--- src/rtl/anim_timer_pkg.sv ---
// Shared types and mode constants for the multi-channel animation interval timer.
package anim_timer_pkg;
    typedef enum logic [1:0] {ST_IDLE, ST_RUN, ST_PAUSED, ST_DONE} anim_tmr_state_t;

    localparam logic MODE_ONESHOT  = 1'b0;
    localparam logic MODE_PERIODIC = 1'b1;
endpackage

--- src/rtl/anim_timer_ch.sv ---
// One timer channel: a state machine plus a tick counter. Limit and mode are captured when the channel starts.
import anim_timer_pkg::*;

module anim_timer_ch #(
    parameter int CNT_W = 8
) (
    input  logic             clk,
    input  logic             rst_n,
    input  logic             en,
    input  logic             tick,
    input  logic             start,
    input  logic             stop,
    input  logic             pause,
    input  logic             periodic,
    input  logic [CNT_W-1:0] limit,
    output logic [CNT_W-1:0] count,
    output logic             busy,
    output logic             done,
    output logic             done_pulse
);
    anim_tmr_state_t state_q, state_n;
    logic [CNT_W-1:0] count_q, count_n, lim_q, lim_n;
    logic             mode_q, mode_n, pulse_q, pulse_n;
    logic [CNT_W:0]   inc;

    // The extra bit keeps a limit of all-ones from wrapping during the compare.
    assign inc = {1'b0, count_q} + (CNT_W+1)'(1);

    always_ff @(posedge clk or negedge rst_n) begin
        if (!rst_n) begin
            state_q <= ST_IDLE;
            count_q <= '0;
            lim_q   <= '0;
            mode_q  <= MODE_ONESHOT;
            pulse_q <= 1'b0;
        end else begin
            state_q <= state_n;
            count_q <= count_n;
            lim_q   <= lim_n;
            mode_q  <= mode_n;
            pulse_q <= pulse_n;
        end
    end

    always_comb begin
        state_n = state_q;
        count_n = count_q;
        lim_n   = lim_q;
        mode_n  = mode_q;
        pulse_n = 1'b0;
        if (!en || stop) begin
            state_n = ST_IDLE;
            count_n = '0;
        end else if (start) begin
            count_n = '0;
            lim_n   = limit;
            mode_n  = periodic;
            if (limit == '0) begin
                pulse_n = 1'b1;
                state_n = (periodic == MODE_ONESHOT) ? ST_DONE : ST_RUN;
            end else begin
                state_n = ST_RUN;
            end
        end else begin
            case (state_q)
                ST_RUN: begin
                    if (pause) begin
                        state_n = ST_PAUSED;
                    end else if (tick) begin
                        // ">=" also covers a periodic channel with a zero limit: it pulses every tick.
                        if (inc >= {1'b0, lim_q}) begin
                            pulse_n = 1'b1;
                            if (mode_q == MODE_PERIODIC) begin
                                count_n = '0;
                            end else begin
                                count_n = lim_q;
                                state_n = ST_DONE;
                            end
                        end else begin
                            count_n = inc[CNT_W-1:0];
                        end
                    end
                end
                ST_PAUSED: if (!pause) state_n = ST_RUN;
                default: ;
            endcase
        end
    end

    assign count      = count_q;
    assign busy       = (state_q == ST_RUN) || (state_q == ST_PAUSED);
    assign done       = (state_q == ST_DONE);
    assign done_pulse = pulse_q;
endmodule

--- src/rtl/anim_interval_timer.sv ---
// Shared base-tick prescaler feeding NUM_CH independent interval timer channels.
import anim_timer_pkg::*;

module anim_interval_timer #(
    parameter int NUM_CH   = 2,
    parameter int CNT_W    = 8,
    parameter int TICK_DIV = 100000000,
    parameter int PRE_W    = 27
) (
    input  logic                    clk,
    input  logic                    rst_n,
    input  logic                    en,
    input  logic [NUM_CH-1:0]       start,
    input  logic [NUM_CH-1:0]       stop,
    input  logic [NUM_CH-1:0]       pause,
    input  logic [NUM_CH-1:0]       periodic,
    input  logic [NUM_CH*CNT_W-1:0] limit,
    output logic [NUM_CH*CNT_W-1:0] count,
    output logic [NUM_CH-1:0]       busy,
    output logic [NUM_CH-1:0]       done,
    output logic [NUM_CH-1:0]       done_pulse
);
    logic [PRE_W-1:0] pre;
    logic             tick;

    // Free-running while enabled; start does not re-phase it.
    assign tick = en && (pre == PRE_W'(TICK_DIV - 1));

    always_ff @(posedge clk or negedge rst_n) begin
        if (!rst_n)          pre <= '0;
        else if (!en || tick) pre <= '0;
        else                 pre <= pre + 1'b1;
    end

    for (genvar i = 0; i < NUM_CH; i++) begin : g_ch
        anim_timer_ch #(.CNT_W(CNT_W)) u_ch (
            .clk        (clk),
            .rst_n      (rst_n),
            .en         (en),
            .tick       (tick),
            .start      (start[i]),
            .stop       (stop[i]),
            .pause      (pause[i]),
            .periodic   (periodic[i]),
            .limit      (limit[i*CNT_W +: CNT_W]),
            .count      (count[i*CNT_W +: CNT_W]),
            .busy       (busy[i]),
            .done       (done[i]),
            .done_pulse (done_pulse[i])
        );
    end
endmodule

--- config.mk ---
export PLATFORM = asap7
export DESIGN_NAME = anim_interval_timer
export DESIGN_NICKNAME = d
export VERILOG_FILES = /design/src/rtl/anim_timer_pkg.sv /design/src/rtl/anim_timer_ch.sv /design/src/rtl/anim_interval_timer.sv
export SDC_FILE = /design/constraint.sdc
export NUM_CORES = 1
export LEC_CHECK = 0
export ABC_AREA = 1
export BUFFER_PORTS_ARGS = -buffer_cell BUFx4_ASAP7_75t_R
export CORE_AREA = 1 1 13.8 11.5
export CORNER = TC
export CTS_CLUSTER_DIAMETER = 30
export DETAILED_ROUTE_END_ITERATION = 6
export DIE_AREA = 0 0 14.8 12.5
export HOLD_SLACK_MARGIN = 3.0
export PLACE_DENSITY_LB_ADDON = 0.25
export SETUP_SLACK_MARGIN = 50.0
export SLEW_MARGIN = 10
export SYNTH_ARGS = -nofsm -noshare
export SYNTH_HDL_FRONTEND = slang
export SYNTH_SLANG_ARGS = --single-unit
--- constraint.sdc ---
# times in ps, capacitances in fF
create_clock -name clk -period 1170 [get_ports clk]
set_input_delay 234 -clock clk [delete_from_list [all_inputs] [get_ports clk]]
set_output_delay 234 -clock clk [all_outputs]
set_load 3 [all_outputs]
# Word-level counts from Yosys, hierarchy flattened
# Index checks and enable logic that the tools add are counted.
# totals
register_bits	67
in_bits	27
out_inout_bits	22
# classes
add_sub_neg	3
order_cmp	2
eq_ne	17
n_mux	49
bitwise_logic	2
n_reduce_logical	21
# op_table
operator	n
two-way mux 8 bit	14
two-way mux 2 bit	18
adder 27 x 1 -> 27 bit (second input constant)	1
equality test 27 bit (second input constant)	1
two-way mux 27 bit	1
adder 8 x 1 -> 9 bit (second input constant)	2
>= comparator 9 x 8 -> 1 bit	2
zero test 8 bit	2
two-way mux 1 bit	14
nonzero test 3 bit	4
inequality test 5 x 3 -> 1 bit (second input constant)	2
inequality test 5 x 4 -> 1 bit (second input constant)	2
inequality test 5 bit (second input constant)	2
AND reduction 5 bit	2
equality test 2 bit (second input constant)	4
inequality test 4 x 3 -> 1 bit (second input constant)	2
one-hot mux 2 bit (2 select lines)	2
nonzero test 4 bit	2
inequality test 3 x 2 -> 1 bit (second input constant)	2
AND reduction 3 bit	2
logical OR 1 bit	5
equality test 2 x 1 -> 1 bit (second input constant)	2
AND reduction 2 bit	2
inverter 1 bit	2
other kinds (2)	2

# Longest topological paths before layout
# Gate-level depths: netlist of the first run.
# depth
word_depth	8
ltp_mapped	15
depth_no_buf	14

# Modules after synthesis
# Synthesis of the first run repeated with hierarchy kept, for this count alone.
# unflattened
hier_cells	595
area_unflattened_um2	75.860
# modules_own_cells
module	n_inst	cells_each	area_each_um2
anim_interval_timer	1	210	28.183
anim_timer_ch at g_ch[1].u_ch	1	193	23.955
anim_timer_ch at g_ch[0].u_ch	1	192	23.722

# Least setup slack after synthesis of the first run
# OpenSTA, ideal clock, no wires.
# synth_path
kind	input -> register
start	input port en
end	register pre[19]
setup_ps	18.8
arrival_ps	456.7
t_required_ps	1151.2
setup_slack_ps	694.5
path_stages	10
n_path_buf	2
cell_sequence	BUFx2 > AND4x1 > NAND2x1 > NOR3x1 > NAND2x2 > NAND2x1 > INVx1 > BUFx3 > OA21x2 > OA21x2
# synth_between
elab_chain_cells	3
elab_cells_between_ends	4
# synth_rtl
item	line_no	text
start, declared	anim_interval_timer.sv:12	input logic en,
zero test 1 bit / logical AND 1 bit (equally long branches)	anim_interval_timer.sv:31, anim_interval_timer.sv:27	
logical OR 1 bit *	anim_interval_timer.sv:31	else if (!en || tick) pre <= '0;
two-way mux 27 bit *	anim_interval_timer.sv:31	
end signal, assigned	anim_interval_timer.sv:32	else pre <= pre + 1'b1;
end, declared	anim_interval_timer.sv:23	logic [PRE_W-1:0] pre;
# Mark *: on every way between the ends. The rest lies on a longest branch, timed or not.
# A chain may end at the register's enable or synchronous reset.

# Worst setup path in the final report of the first run
# layout_path
start	input port en
end	register pre[13]
# Same word-level chain as after synthesis.

==> results of run 1 <==
-- per-stage QoR --
stage	cells	area (um2)	hold slack, ps
floorplan	635	73.6	63.0
global placement	737	78.9	64.9
detailed placement	737	78.9	66.8
CTS	753	80.7	66.5
global route	753	80.7	69.0
finish	753	80.7	67.1
-- power by group --
part	internal [uW]	switching, uW
Combinational	12.5	18.4
Clock	24.9	26.1
Sequential	46.9	5.80
Total	84.2	50.3
-- cell usage in the layout, fill, tap and decap left out, types with 2 or more instances in the layout --
master / count
INVx1: 101
NOR2x1: 83
DFFASRHQNx1: 67
TIEHIx1: 67
BUFx4: 57
NAND2x1: 52
OAI21x1: 37
AND3x1: 31
AO21x1: 26
OA21x2: 23
AOI21x1: 23
AND2x2: 14
NAND3x1: 12
INVx2: 8
OR3x1: 8
OAI22x1: 8
NAND2x2: 7
AND4x1: 7
XOR2x2: 6
NOR2x2: 5
OR4x1: 5
NOR3x1: 5
OA211x2: 3
XNOR2x2: 2
XOR2x1: 2
INVx3: 2
OR2x2: 2
FAx1: 2
BUFx8: 2
-- state kept, by name, summed over array words and instances, names as in the netlist --
register and cells:
g_ch.u_ch.count 16, g_ch.u_ch.lim_q 16, g_ch.u_ch.done_pulse 2, g_ch.u_ch.mode_q 2
pre 27, g_ch.u_ch.state_q 4
-- metal layers --
| layer | vias up | global-route usage [%] |
|---|---|---|
| M3 | 235 | 18.5 |
| M1 | 1929 | - |
| M2 | 2695 | 22.5 |
| M6 | 0 | 0 |
| M4 | 38 | 2.78 |
| M5 | 0 | 2.10 |
| M7 | - | 0 |
-- layout make-up --
type | instances | area share, %
Timing Repair Buffer | 48 | 6.07
Clock inverter | 4 | 0.469
Sequential cell | 67 | 31.5
Inverter | 110 | 6.14
Multi-Input combinational cell | 369 | 47.7
Tap cell | 76 | 2.74
Tie cell | 67 | 3.63
Clock buffer | 12 | 1.82
-- cells by family after synthesis --
logic type	count (synthesis)	share of synthesized area (%)
AND/OR/NAND/NOR	236	32.8
flip-flops	67	35.9
adder cells (fa/ha/maj)	2	0.577
buffers and inverters	132	9.64
XOR/XNOR	10	2.31
other	1	0.0618
AO/OA/AOI/OAI	121	18.7
-- worst max-delay path, stage by stage --
cell     delay (ps)
BUFx4            28
AND4x1           21
NAND2x1          13
NOR3x1           21
NAND2x2          28
NAND2x1          28
INVx1            77
OA21x2           42
OA21x2           22
-- synth_stat cells (12+ instances only) --
master | n | area share (%)
INVx1 | 101 | 6.2
NOR2x1 | 83 | 10
DFFASRHQNx1 | 67 | 36
NAND2x1 | 52 | 6.4
OAI21x1 | 37 | 6.1
AND3x1 | 31 | 3.8
AO21x1 | 26 | 3.2
AOI21x1 | 23 | 3.8
OA21x2 | 23 | 3.3
BUFx2 | 16 | 1.6
AND2x2 | 14 | 1.7
NAND3x1 | 12 | 2.7
-- final timing paths --
check	endpoint	start	slack (ps)	cells past startpoint
setup / recovery	pre[13]	en	692	9
hold / removal	g_ch[1].u_ch.count[7]	g_ch[1].u_ch.count[7]	67	1
setup reg to reg	g_ch[0].u_ch.count[5]	g_ch[0].u_ch.count[0]	694	14
hold reg to reg	g_ch[1].u_ch.count[7]	g_ch[1].u_ch.count[7]	67	1
max in group asynchronous	g_ch[0].u_ch.count[2]	rst_n	919	1
min in group asynchronous	pre[25]	rst_n	188	1
==> summary.txt, run 1 <==
STA
  – Least-Margin Pin Slew: 205 ps
  – Post-route clock period utilization: 40.8%
  – Setup Skew: 5.11 ps
  – FMAX: 2.09 GHz
  – Relative slew slack: 36.0%
  – Post-layout min period: 478 ps
  – Endpoints failing setup: 0
  – Final-report hold violation count: 0
  – Pins over their slew limit: 0
  – Setup slack after layout: 692 ps
  – RSZ-0062 raised after global routing: false
  – Setup TNS: 0 ps

Finish
  – Area Overhead vs Synth: 14.1%
  – Fillers: 730
  – Final Net Count: 701
  – ANT cells: 0
  – Sequential standard cell area: 25.4 um2
  – Share of cells above drive strength 1: 20.4%
  – Fin util: 61.8%
  – Multi-input logic area: 38.5 um2

Global routing
  – Total GRT Usage: 9.37%
  – First-pass GRT wire length: 2200 um
  – GRT overflow: 0
  – Pin count of the biggest net entering global routing: 68
  – Vias in the first global route: 4,710

Route
  – Routed via count: 4,897
  – Top layer in use: M5
  – M4 wire length: 117 um
  – Antenna viol nets, final: 0
  – Wirelength per Cell: 1.75 um
  – DRT Wirelength: 1320 um
  – DRT iter0 DRCs: 134
  – Drt pass-1 iters: 3
  – DR DRC count: 0
  – DRT M2 WL: 525 um
  – Via/cell ratio: 6.50
  – M3 routed WL: 636 um

Die
  – Die area: 185 um2
  – Die width: 14.8 um
  – Initial core utilization: 54.1%
  – Row count: 38
  – Core area: 131 um2
  – Die height: 12.5 um
  – I/O Pins: 49

Critical path
  – CP Class: input port to register
  – Critical path required time: 1216 ps
  – Type of origin of the critical path: input port
  – Critical Path AT: 524 ps
  – Crit. End Element: register
  – CP max FO: 21

Clocking
  – CTS tree: done
  – Post-CTS Setup Bufs: 0
  – Clock Tree Buf Depth: 2
  – CTS resizes: 0
  – CTS Buf Count: 9
  – # hold bufs at CTS: 0
  – Htree depth: 3
  – Root Driver: BUFx4
  – Clock tree sinks: 67
  – Clk slew on worst S/H paths: 23 ps
  – Worst skew pair latency: 64 ps

Power
  – Pleak: 0.0595 uW
  – Total power: 135 uW
  – Peak supply drop: 0.000645 V
  – Pwr dens: 1670 nW/um2

Synth
  – Ys flop type: DFFASRHQNx1
  – Syn Area/Cell: 0.124 um2
  – Yosys reg bits: 67
  – Distinct cells, synth: 36
  – YS warnings: 1
  – Seq/Total Area, Yosys: 35.9%
  – Mapped Cells: 569
  – Ys async rst share: 100%
  – Area of the mapped netlist: 70.8 um2

Placement
  – Setup WS pre-CTS: 625 ps
  – I/O Buffers: 48
  – DPL Wire Length: 1050 um
  – RD Place Congestion: 0.531

Status
  – Status: complete, no violations

Flow run
  – Max_cap viols: 0

Worst hold path
  – Hold/Removal Path Class: register to register
Power figures use the tool's default switching activity.
==> run 2: changes to the inputs <==
- clock period: 1170 -> 390 ps (I/O delays scaled with it)
==> run 2 against run 1 <==
Cell count increased by 6.4%. Clock power increased to 2.8 times the previous value. Sequential power grew to 3.0 times the previous value. Non-clock buffer count is 48 higher. Via count rose by 4.7%. Combinational power rose to 3.3 times the previous value. Clock skew grew 0.15 ps. Setup slack worse by 670 ps. Design area is 5.9% higher. Flip-flop and latch count did not move. Die area unchanged. Utilization up 3.7 points. Largest cell class unchanged.
==> summary.txt, run 2 (synthesis results as in run 1) <==
Critical path
  – Type of origin of the critical path: register (was input port)
  – Worst Reg-to-Reg Cells: 14 (unchanged)
  – Crit. End Element: register (unchanged)
  – Critical Path AT: 415 ps (was 524 ps)
  – Critical path required time: 438 ps (was 1216 ps)
  – Worst R2R End: g_ch[0].u_ch.count[5] (unchanged)
  – Crit-path leading delay family: simple AND/OR/NAND/NOR gates (unchanged)
  – CP Class: register to register (was input port to register)
  – CP Cell Sequence: NOR2x2 -> NAND2x2 -> INVx2 -> NAND2x2 -> INVx2 -> FAx1 -> INVx1 -> OAI21x1 -> NOR2x1 -> NAND3x1 -> OAI21x1 -> BUFx3 -> OR3x1 -> NAND2x1 (was BUFx4 -> AND4x1 -> NAND2x1 -> NOR3x1 -> NAND2x2 -> NAND2x1 -> INVx1 -> OA21x2 -> OA21x2)
  – Crit-path slowest cell: DFFASRHQNx1 (was INVx1)
  – Reg2reg start: g_ch[0].u_ch.count[1] (was g_ch[0].u_ch.count[0])
  – CP max stage delay: 71 ps (was 77 ps)
  – CP max FO: 6 (was 21)
  – WP buf/inv: 4 (was 2)
  – WP depth: 14 (was 9)
  – FF-to-FF setup slack: 23 ps (was 694 ps)

STA
  – Endpoints failing setup: 0 (unchanged)
  – Post-layout min period: 367 ps
  – Final-report hold violation count: 0 (unchanged)
  – FMAX: 2.73 GHz
  – Setup slack after layout: 23.3 ps (was 692 ps)
  – Relative slew slack: 41.2% (was 36.0%)
  – Post-route clock period utilization: 94.0%
  – RSZ-0062 raised after global routing: true (was false)
  – Least-Margin Pin Slew: 188 ps (was 205 ps)
  – Setup TNS: 0 ps (unchanged)
  – Pins over their slew limit: 0 (unchanged)
  – Setup Skew: 5.26 ps (was 5.11 ps)

Die
  – I/O Pins: 49 (unchanged)
  – Die height: 12.5 um (unchanged)
  – Initial core utilization: 54.1% (unchanged)
  – Core area: 131 um2 (unchanged)
  – Die area: 185 um2 (unchanged)
  – Die width: 14.8 um (unchanged)
  – Row count: 38 (unchanged)

Finish
  – Number of flip-flops in the largest register: 27 (unchanged)
  – Post-Layout Cell Count: 801 (was 753)
  – Share of cells above drive strength 1: 26.9% (was 20.4%)
  – Multi-input logic area: 39.0 um2 (was 38.5 um2)
  – Fillers: 696 (was 730)
  – Fin util: 65.4% (was 61.8%)
  – Post-route cell area: 85.5 um2 (was 80.7 um2)
  – Final Net Count: 749 (was 701)
  – ANT cells: 0 (unchanged)
  – Area Overhead vs Synth: 20.9% (was 14.1%)
  – Most frequent cells in the layout: INVx1, NOR2x1, DFFASRHQNx1, TIEHIx1, BUFx4 (unchanged)
  – Biggest register: pre (unchanged)
  – Sequential standard cell area: 25.4 um2 (unchanged)
  – Commonest non-fill, non-tap cell in the layout: INVx1 (unchanged)

Flow run
  – Max_cap viols: 0 (unchanged)

Clocking
  – Clock Tree Buf Depth: 2 (unchanged)
  – Htree depth: 3 (unchanged)
  – Worst skew pair latency: 65 ps (was 64 ps)
  – CTS Buf Count: 9 (unchanged)
  – Clk slew on worst S/H paths: 24 ps (was 23 ps)
  – Root Driver: BUFx4 (unchanged)
  – Clock tree sinks: 67 (unchanged)
  – CTS tree: done (unchanged)

Power
  – Pleak: 0.0693 uW (was 0.0595 uW)
  – Combinational share of power: 25.3% (was 22.9%)
  – Sequential share of power: 38.9% (was 39.1%)
  – Pwr dens: 4740 nW/um2 (was 1670 nW/um2)
  – Switching portion of total power: 39.3% (was 37.4%)
  – Peak supply drop: 0.00171 V (was 0.000645 V)
  – Sw power: 159 uW (was 50.3 uW)
  – P_int: 246 uW (was 84.2 uW)
  – Clock power share: 35.8% (was 37.9%)

Route
  – M3 routed WL: 691 um (was 636 um)
  – DRT iter0 DRCs: 87 (was 134)
  – Wirelength per Cell: 1.72 um (was 1.75 um)
  – Antenna viol nets, final: 0 (unchanged)
  – DRT M2 WL: 538 um (was 525 um)
  – Routed via count: 5,126 (was 4,897)
  – Via/cell ratio: 6.40 (was 6.50)
  – M4 wire length: 107 um (was 117 um)
  – DR DRC count: 0 (unchanged)
  – DRT Wirelength: 1380 um (was 1320 um)
  – Drt pass-1 iters: 3 (unchanged)

Placement
  – I/O Buffers: 48 (unchanged)
  – DPL Wire Length: 1050 um (about the same)
  – Placement Cell Area: 80.9 um2 (was 78.9 um2)
  – Setup WS pre-CTS: 16.1 ps (was 625 ps)
  – RD Place Congestion: 0.528 (was 0.531)
  – Placed cell count: 759 (was 737)

Global routing
  – Pin count of the biggest net entering global routing: 68 (unchanged)
  – First-pass GRT wire length: 2220 um (was 2200 um)
  – Total GRT Usage: 9.39% (was 9.37%)
  – GRT overflow: 0 (unchanged)
  – Vias in the first global route: 4,777 (was 4,710)

Worst hold path
  – Hold/Removal Path Class: input port to async pin (was register to register)

Status
  – Status: complete, no violations (unchanged)
## run 2: cell types whose count changed in the layout (fill, tap and decap cells not counted), moves of 2 or more
cell / delta
NAND2x2: +6
BUFx6f: +4
BUFx8: -2
BUFx3: +44
INVx4: +2
NAND2x1: -6
INVx1: -2
## run 2: per-layer routing
| layer | vias to the layer above | part of all wire [%] | GRT usage [%] |
|---|---|---|---|
| M7 | - | 0 | 0 |
| M5 | 0 | 2.8 | 2.03 |
| M6 | 0 | 0 | 0 |
| M2 | 2823 | 39 | 22.2 |
| M4 | 42 | 7.8 | 2.27 |
| M1 | 2025 | - | - |
| M3 | 236 | 50 | 19.3 |
## run 2: per-stage QoR
| step | total power [uW] | hold slack [ps] |
|---|---|---|
| detailed placement | 257 | 66.6 |
| finish | 405 | 32.6 |
| global placement | 255 | 65.8 |
| global route | 419 | 36.8 |
| floorplan | 234 | 56.8 |
| CTS | 404 | 39.0 |
## run 2: how the worst max path moves through the flow
stage | start | to | slack [ps]
after global routing | g_ch[0].u_ch.count[0] | g_ch[0].u_ch.count[5] | 8
after floorplan | g_ch[0].u_ch.count[1] | g_ch[0].u_ch.count[6] | -21
after global placement | g_ch[0].u_ch.count[0] | g_ch[0].u_ch.count[7] | 19
after CTS | g_ch[0].u_ch.count[0] | g_ch[0].u_ch.count[7] | 29
final | g_ch[0].u_ch.count[1] | g_ch[0].u_ch.count[5] | 23
after detailed placement | g_ch[0].u_ch.count[1] | g_ch[0].u_ch.count[7] | 16
## run 2: worst register-to-register path: stages (launching register included)
cell         delay [ps]
DFFASRHQNx1          71
NOR2x2               22
NAND2x2              15
INVx2                11
NAND2x2              12
INVx2                 9
FAx1                 48
INVx1                19
OAI21x1              12
NOR2x1               18
NAND3x1              20
OAI21x1              20
BUFx3                30
OR3x1                33
NAND2x1              13
## run 2: layout make-up
class                   count  share of cell area, %
clock buffers              10                   1.31
clock inverters             6                  0.682
inverters                 110                   5.85
multi-input cells         369                   45.5
flip-flops and latches     67                   29.7
well taps                  76                   2.59
tie cells                  67                   3.43
repair buffers             96                   10.9
## run 2: power by group through the flow
stage	Combinational (uW)	Sequential (uW)	Clock, uW
after detailed placement	94.7	162	0
after global placement	93.4	162	0
final	103	158	145
after floorplan	75.9	158	0
after global routing	108	159	153
after CTS	101	158	146
## run 2: repair_timing
action | in CTS | in global routing
gates cloned | 2 | 0
pin swaps | 30 | 18
setup buffers | 16 | 8
endpoints found under the hold margin | 0 | 0
endpoints found under the setup margin | 41 | 26
hold buffers | 0 | 0
resized for setup | 11 | 4
==> run 3: changes to the inputs <==
- GPL_TIMING_DRIVEN: default -> 0
==> run 3 against run 2 <==
Total power decreased by 5.2%. Critical path depth up 2. Via count grew 0.84%. Register-to-register slack got worse by 15 ps. Routed wire length down 1.5%. Largest power group unchanged.
==> summary.txt, run 3 (synthesis results as in run 1) <==
Route
  – DRT M2 WL: 522 um (was 538 um)
  – DRT Wirelength: 1360 um (was 1380 um)
  – DR DRC count: 0 (unchanged)
  – Drt pass-1 iters: 4 (was 3)
  – Via/cell ratio: 6.33 (was 6.40)
  – DRT iter0 DRCs: 95 (was 87)
  – Antenna viol nets, final: 0 (unchanged)
  – Wirelength per Cell: 1.66 um (was 1.72 um)
  – M4 wire length: 103 um (was 107 um)
  – M3 routed WL: 691 um (unchanged)
  – Routed via count: 5,169 (was 5,126)

STA
  – Setup Skew: 5.00 ps (was 5.26 ps)
  – FMAX: 2.62 GHz (was 2.73 GHz)
  – Endpoints failing setup: 0 (unchanged)
  – Post-layout min period: 382 ps (was 367 ps)
  – Post-route clock period utilization: 97.9% (was 94.0%)
  – Final-report hold violation count: 0 (unchanged)
  – Least-Margin Pin Slew: 194 ps (was 188 ps)
  – Relative slew slack: 39.2% (was 41.2%)
  – Pins over their slew limit: 0 (unchanged)
  – RSZ-0062 raised after global routing: true (unchanged)

Critical path
  – Crit-path slowest cell: DFFASRHQNx1 (unchanged)
  – CP max FO: 7 (was 6)
  – Critical path required time: 436 ps (was 438 ps)
  – CP max stage delay: 60 ps (was 71 ps)
  – WP buf/inv: 5 (was 4)
  – Crit path from: g_ch[0].u_ch.count[0] (was g_ch[0].u_ch.count[1])
  – Crit. End Element: register (unchanged)
  – Crit-path leading delay family: simple AND/OR/NAND/NOR gates (unchanged)
  – Critical Path AT: 428 ps (was 415 ps)
  – CP Cell Sequence: BUFx6f -> NOR2x2 -> BUFx3 -> BUFx3 -> NAND2x2 -> INVx1 -> NAND2x1 -> NAND2x1 -> NOR2x1 -> NOR2x1 -> NAND3x1 -> OAI21x1 -> BUFx6f -> NOR2x2 -> NAND2x1 -> NAND2x1 (was NOR2x2 -> NAND2x2 -> INVx2 -> NAND2x2 -> INVx2 -> FAx1 -> INVx1 -> OAI21x1 -> NOR2x1 -> NAND3x1 -> OAI21x1 -> BUFx3 -> OR3x1 -> NAND2x1)
  – Reg2reg start: g_ch[0].u_ch.count[0] (was g_ch[0].u_ch.count[1])
  – Type of origin of the critical path: register (unchanged)
  – Crit-path most repeated cell: NAND2x1
  – CP Class: register to register (unchanged)

Global routing
  – Vias in the first global route: 4,995 (was 4,777)
  – First-pass GRT wire length: 2260 um (was 2220 um)
  – Total GRT Usage: 9.53% (was 9.39%)
  – Pin count of the biggest net entering global routing: 68 (unchanged)
  – GRT overflow: 0 (unchanged)

Clocking
  – CTS Buf Count: 9 (unchanged)
  – Htree depth: 3 (unchanged)
  – Clock tree sinks: 67 (unchanged)
  – Clock Tree Buf Depth: 2 (unchanged)
  – CTS tree: done (unchanged)
  – Root Driver: BUFx4 (unchanged)
  – Worst skew pair latency: 64 ps (was 65 ps)
  – Clk slew on worst S/H paths: 23 ps (was 24 ps)
  – # hold bufs at CTS: 0 (unchanged)

Finish
  – Share of cells above drive strength 1: 29.0% (was 26.9%)
  – Area Overhead vs Synth: 22.7% (was 20.9%)
  – Biggest register: pre (unchanged)
  – Final Net Count: 766 (was 749)
  – Number of flip-flops in the largest register: 27 (unchanged)
  – Commonest non-fill, non-tap cell in the layout: INVx1 (unchanged)
  – ANT cells: 0 (unchanged)
  – Fin util: 66.4% (was 65.4%)
  – Fillers: 726 (was 696)
  – Most frequent cells in the layout: INVx1, NOR2x1, DFFASRHQNx1, TIEHIx1, BUFx4 (unchanged)
  – Post-route cell area: 86.9 um2 (was 85.5 um2)

Die
  – Die width: 14.8 um (unchanged)
  – Die area: 185 um2 (unchanged)
  – I/O Pins: 49 (unchanged)
  – Initial core utilization: 54.1% (unchanged)
  – Core area: 131 um2 (unchanged)
  – Row count: 38 (unchanged)
  – Die height: 12.5 um (unchanged)

Placement
  – I/O Buffers: 47 (was 48)
  – DPL Wire Length: 1030 um (was 1050 um)
  – Placement Cell Area: 80.7 um2 (was 80.9 um2)
  – RD Place Congestion: 0.536 (was 0.528)

Flow run
  – Max_cap viols: 0 (unchanged)

Power
  – Switching portion of total power: 38.5% (was 39.3%)
  – Total power: 384 uW (was 405 uW)
  – Combinational share of power: 26.9% (was 25.3%)
  – Clock power share: 32.3% (was 35.8%)
  – Sequential share of power: 40.8% (was 38.9%)
  – Sw power: 148 uW (was 159 uW)
  – Peak supply drop: 0.00184 V (was 0.00171 V)
  – Pwr dens: 4420 nW/um2 (was 4740 nW/um2)
  – P_int: 236 uW (was 246 uW)
  – Pleak: 0.0720 uW (was 0.0693 uW)

Status
  – Status: complete, no violations (unchanged)

Worst hold path
  – Hold/Removal Path Class: input port to async pin (unchanged)
## run 3: cell types whose count changed in the layout (fill, tap and decap cells not counted), sizes merged
| cell | previous run | this run |
|---|---|---|
| INV | 116 | 114 |
| BUF | 106 | 124 |
## run 3: power by group through the flow
stage / Sequential (uW) / Clock, uW / Combinational, uW
finish: 157 / 124 / 103
CTS: 157 / 126 / 102
detailed placement: 161 / 0 / 96.0
global route: 158 / 132 / 109
global placement: 161 / 0 / 94.7
floorplan: 158 / 0 / 75.9
## run 3: path summary, 6_finish.rpt
path,endpoint,slack (ps),cells after the start
hold reg to reg,g_ch[1].u_ch.count[7],67,1
min in group clk,g_ch[0].u_ch.mode_q,41,2
hold / removal,g_ch[0].u_ch.count[6],27,1
setup / recovery,g_ch[0].u_ch.count[4],8,16
max in group asynchronous,g_ch[0].u_ch.lim_q[4],302,1
setup reg to reg,g_ch[0].u_ch.count[4],8,16
## run 3: worst register-to-register path, delay by kind of cell (launching register included)
family / cells / stage delay, ps
buffers and inverters: 5 / 107
and+or+nand+nor: 10 / 170
AOI/OAI and AO/OA: 1 / 28
DFF: 1 / 60
## run 3: timing repair
item                       4_1_cts  5_1_grt
gates cloned                     1        0
pin swaps                       29       11
setup buffers                   35        8
resized for setup               11        6
setup endpoints to repair       43       25
## run 3: cell type report
class	instances	area, um2	area share [%]
tie cells	67	2.93	3.37
flip-flops and latches	67	25.4	29.2
well taps	76	2.22	2.55
clock inverters	4	0.335	0.386
inverters	110	5.00	5.76
plain buffers	22	1.90	2.18
clock buffers	11	1.06	1.23
repair buffers	91	8.88	10.2
multi-input cells	369	39.1	45.1
## run 3: layer usage
metal,track usage (%),vias up
M7,0,-
M6,0,0
M5,2.14,2
M4,2.76,50
M3,20.1,237
M2,21.4,2820
M1,-,2060
## run 3: stage by stage
stage               setup WS, ps  cells  setup TNS (ps)  hold slack [ps]
finish                      8.22    817               0             26.9
global route               -12.2    817           -74.9             27.1
CTS                         10.3    809               0             39.0
detailed placement         -63.0    758            -785             67.0
global placement           -55.0    758            -630             65.0
floorplan                  -20.6    635            -143             56.8
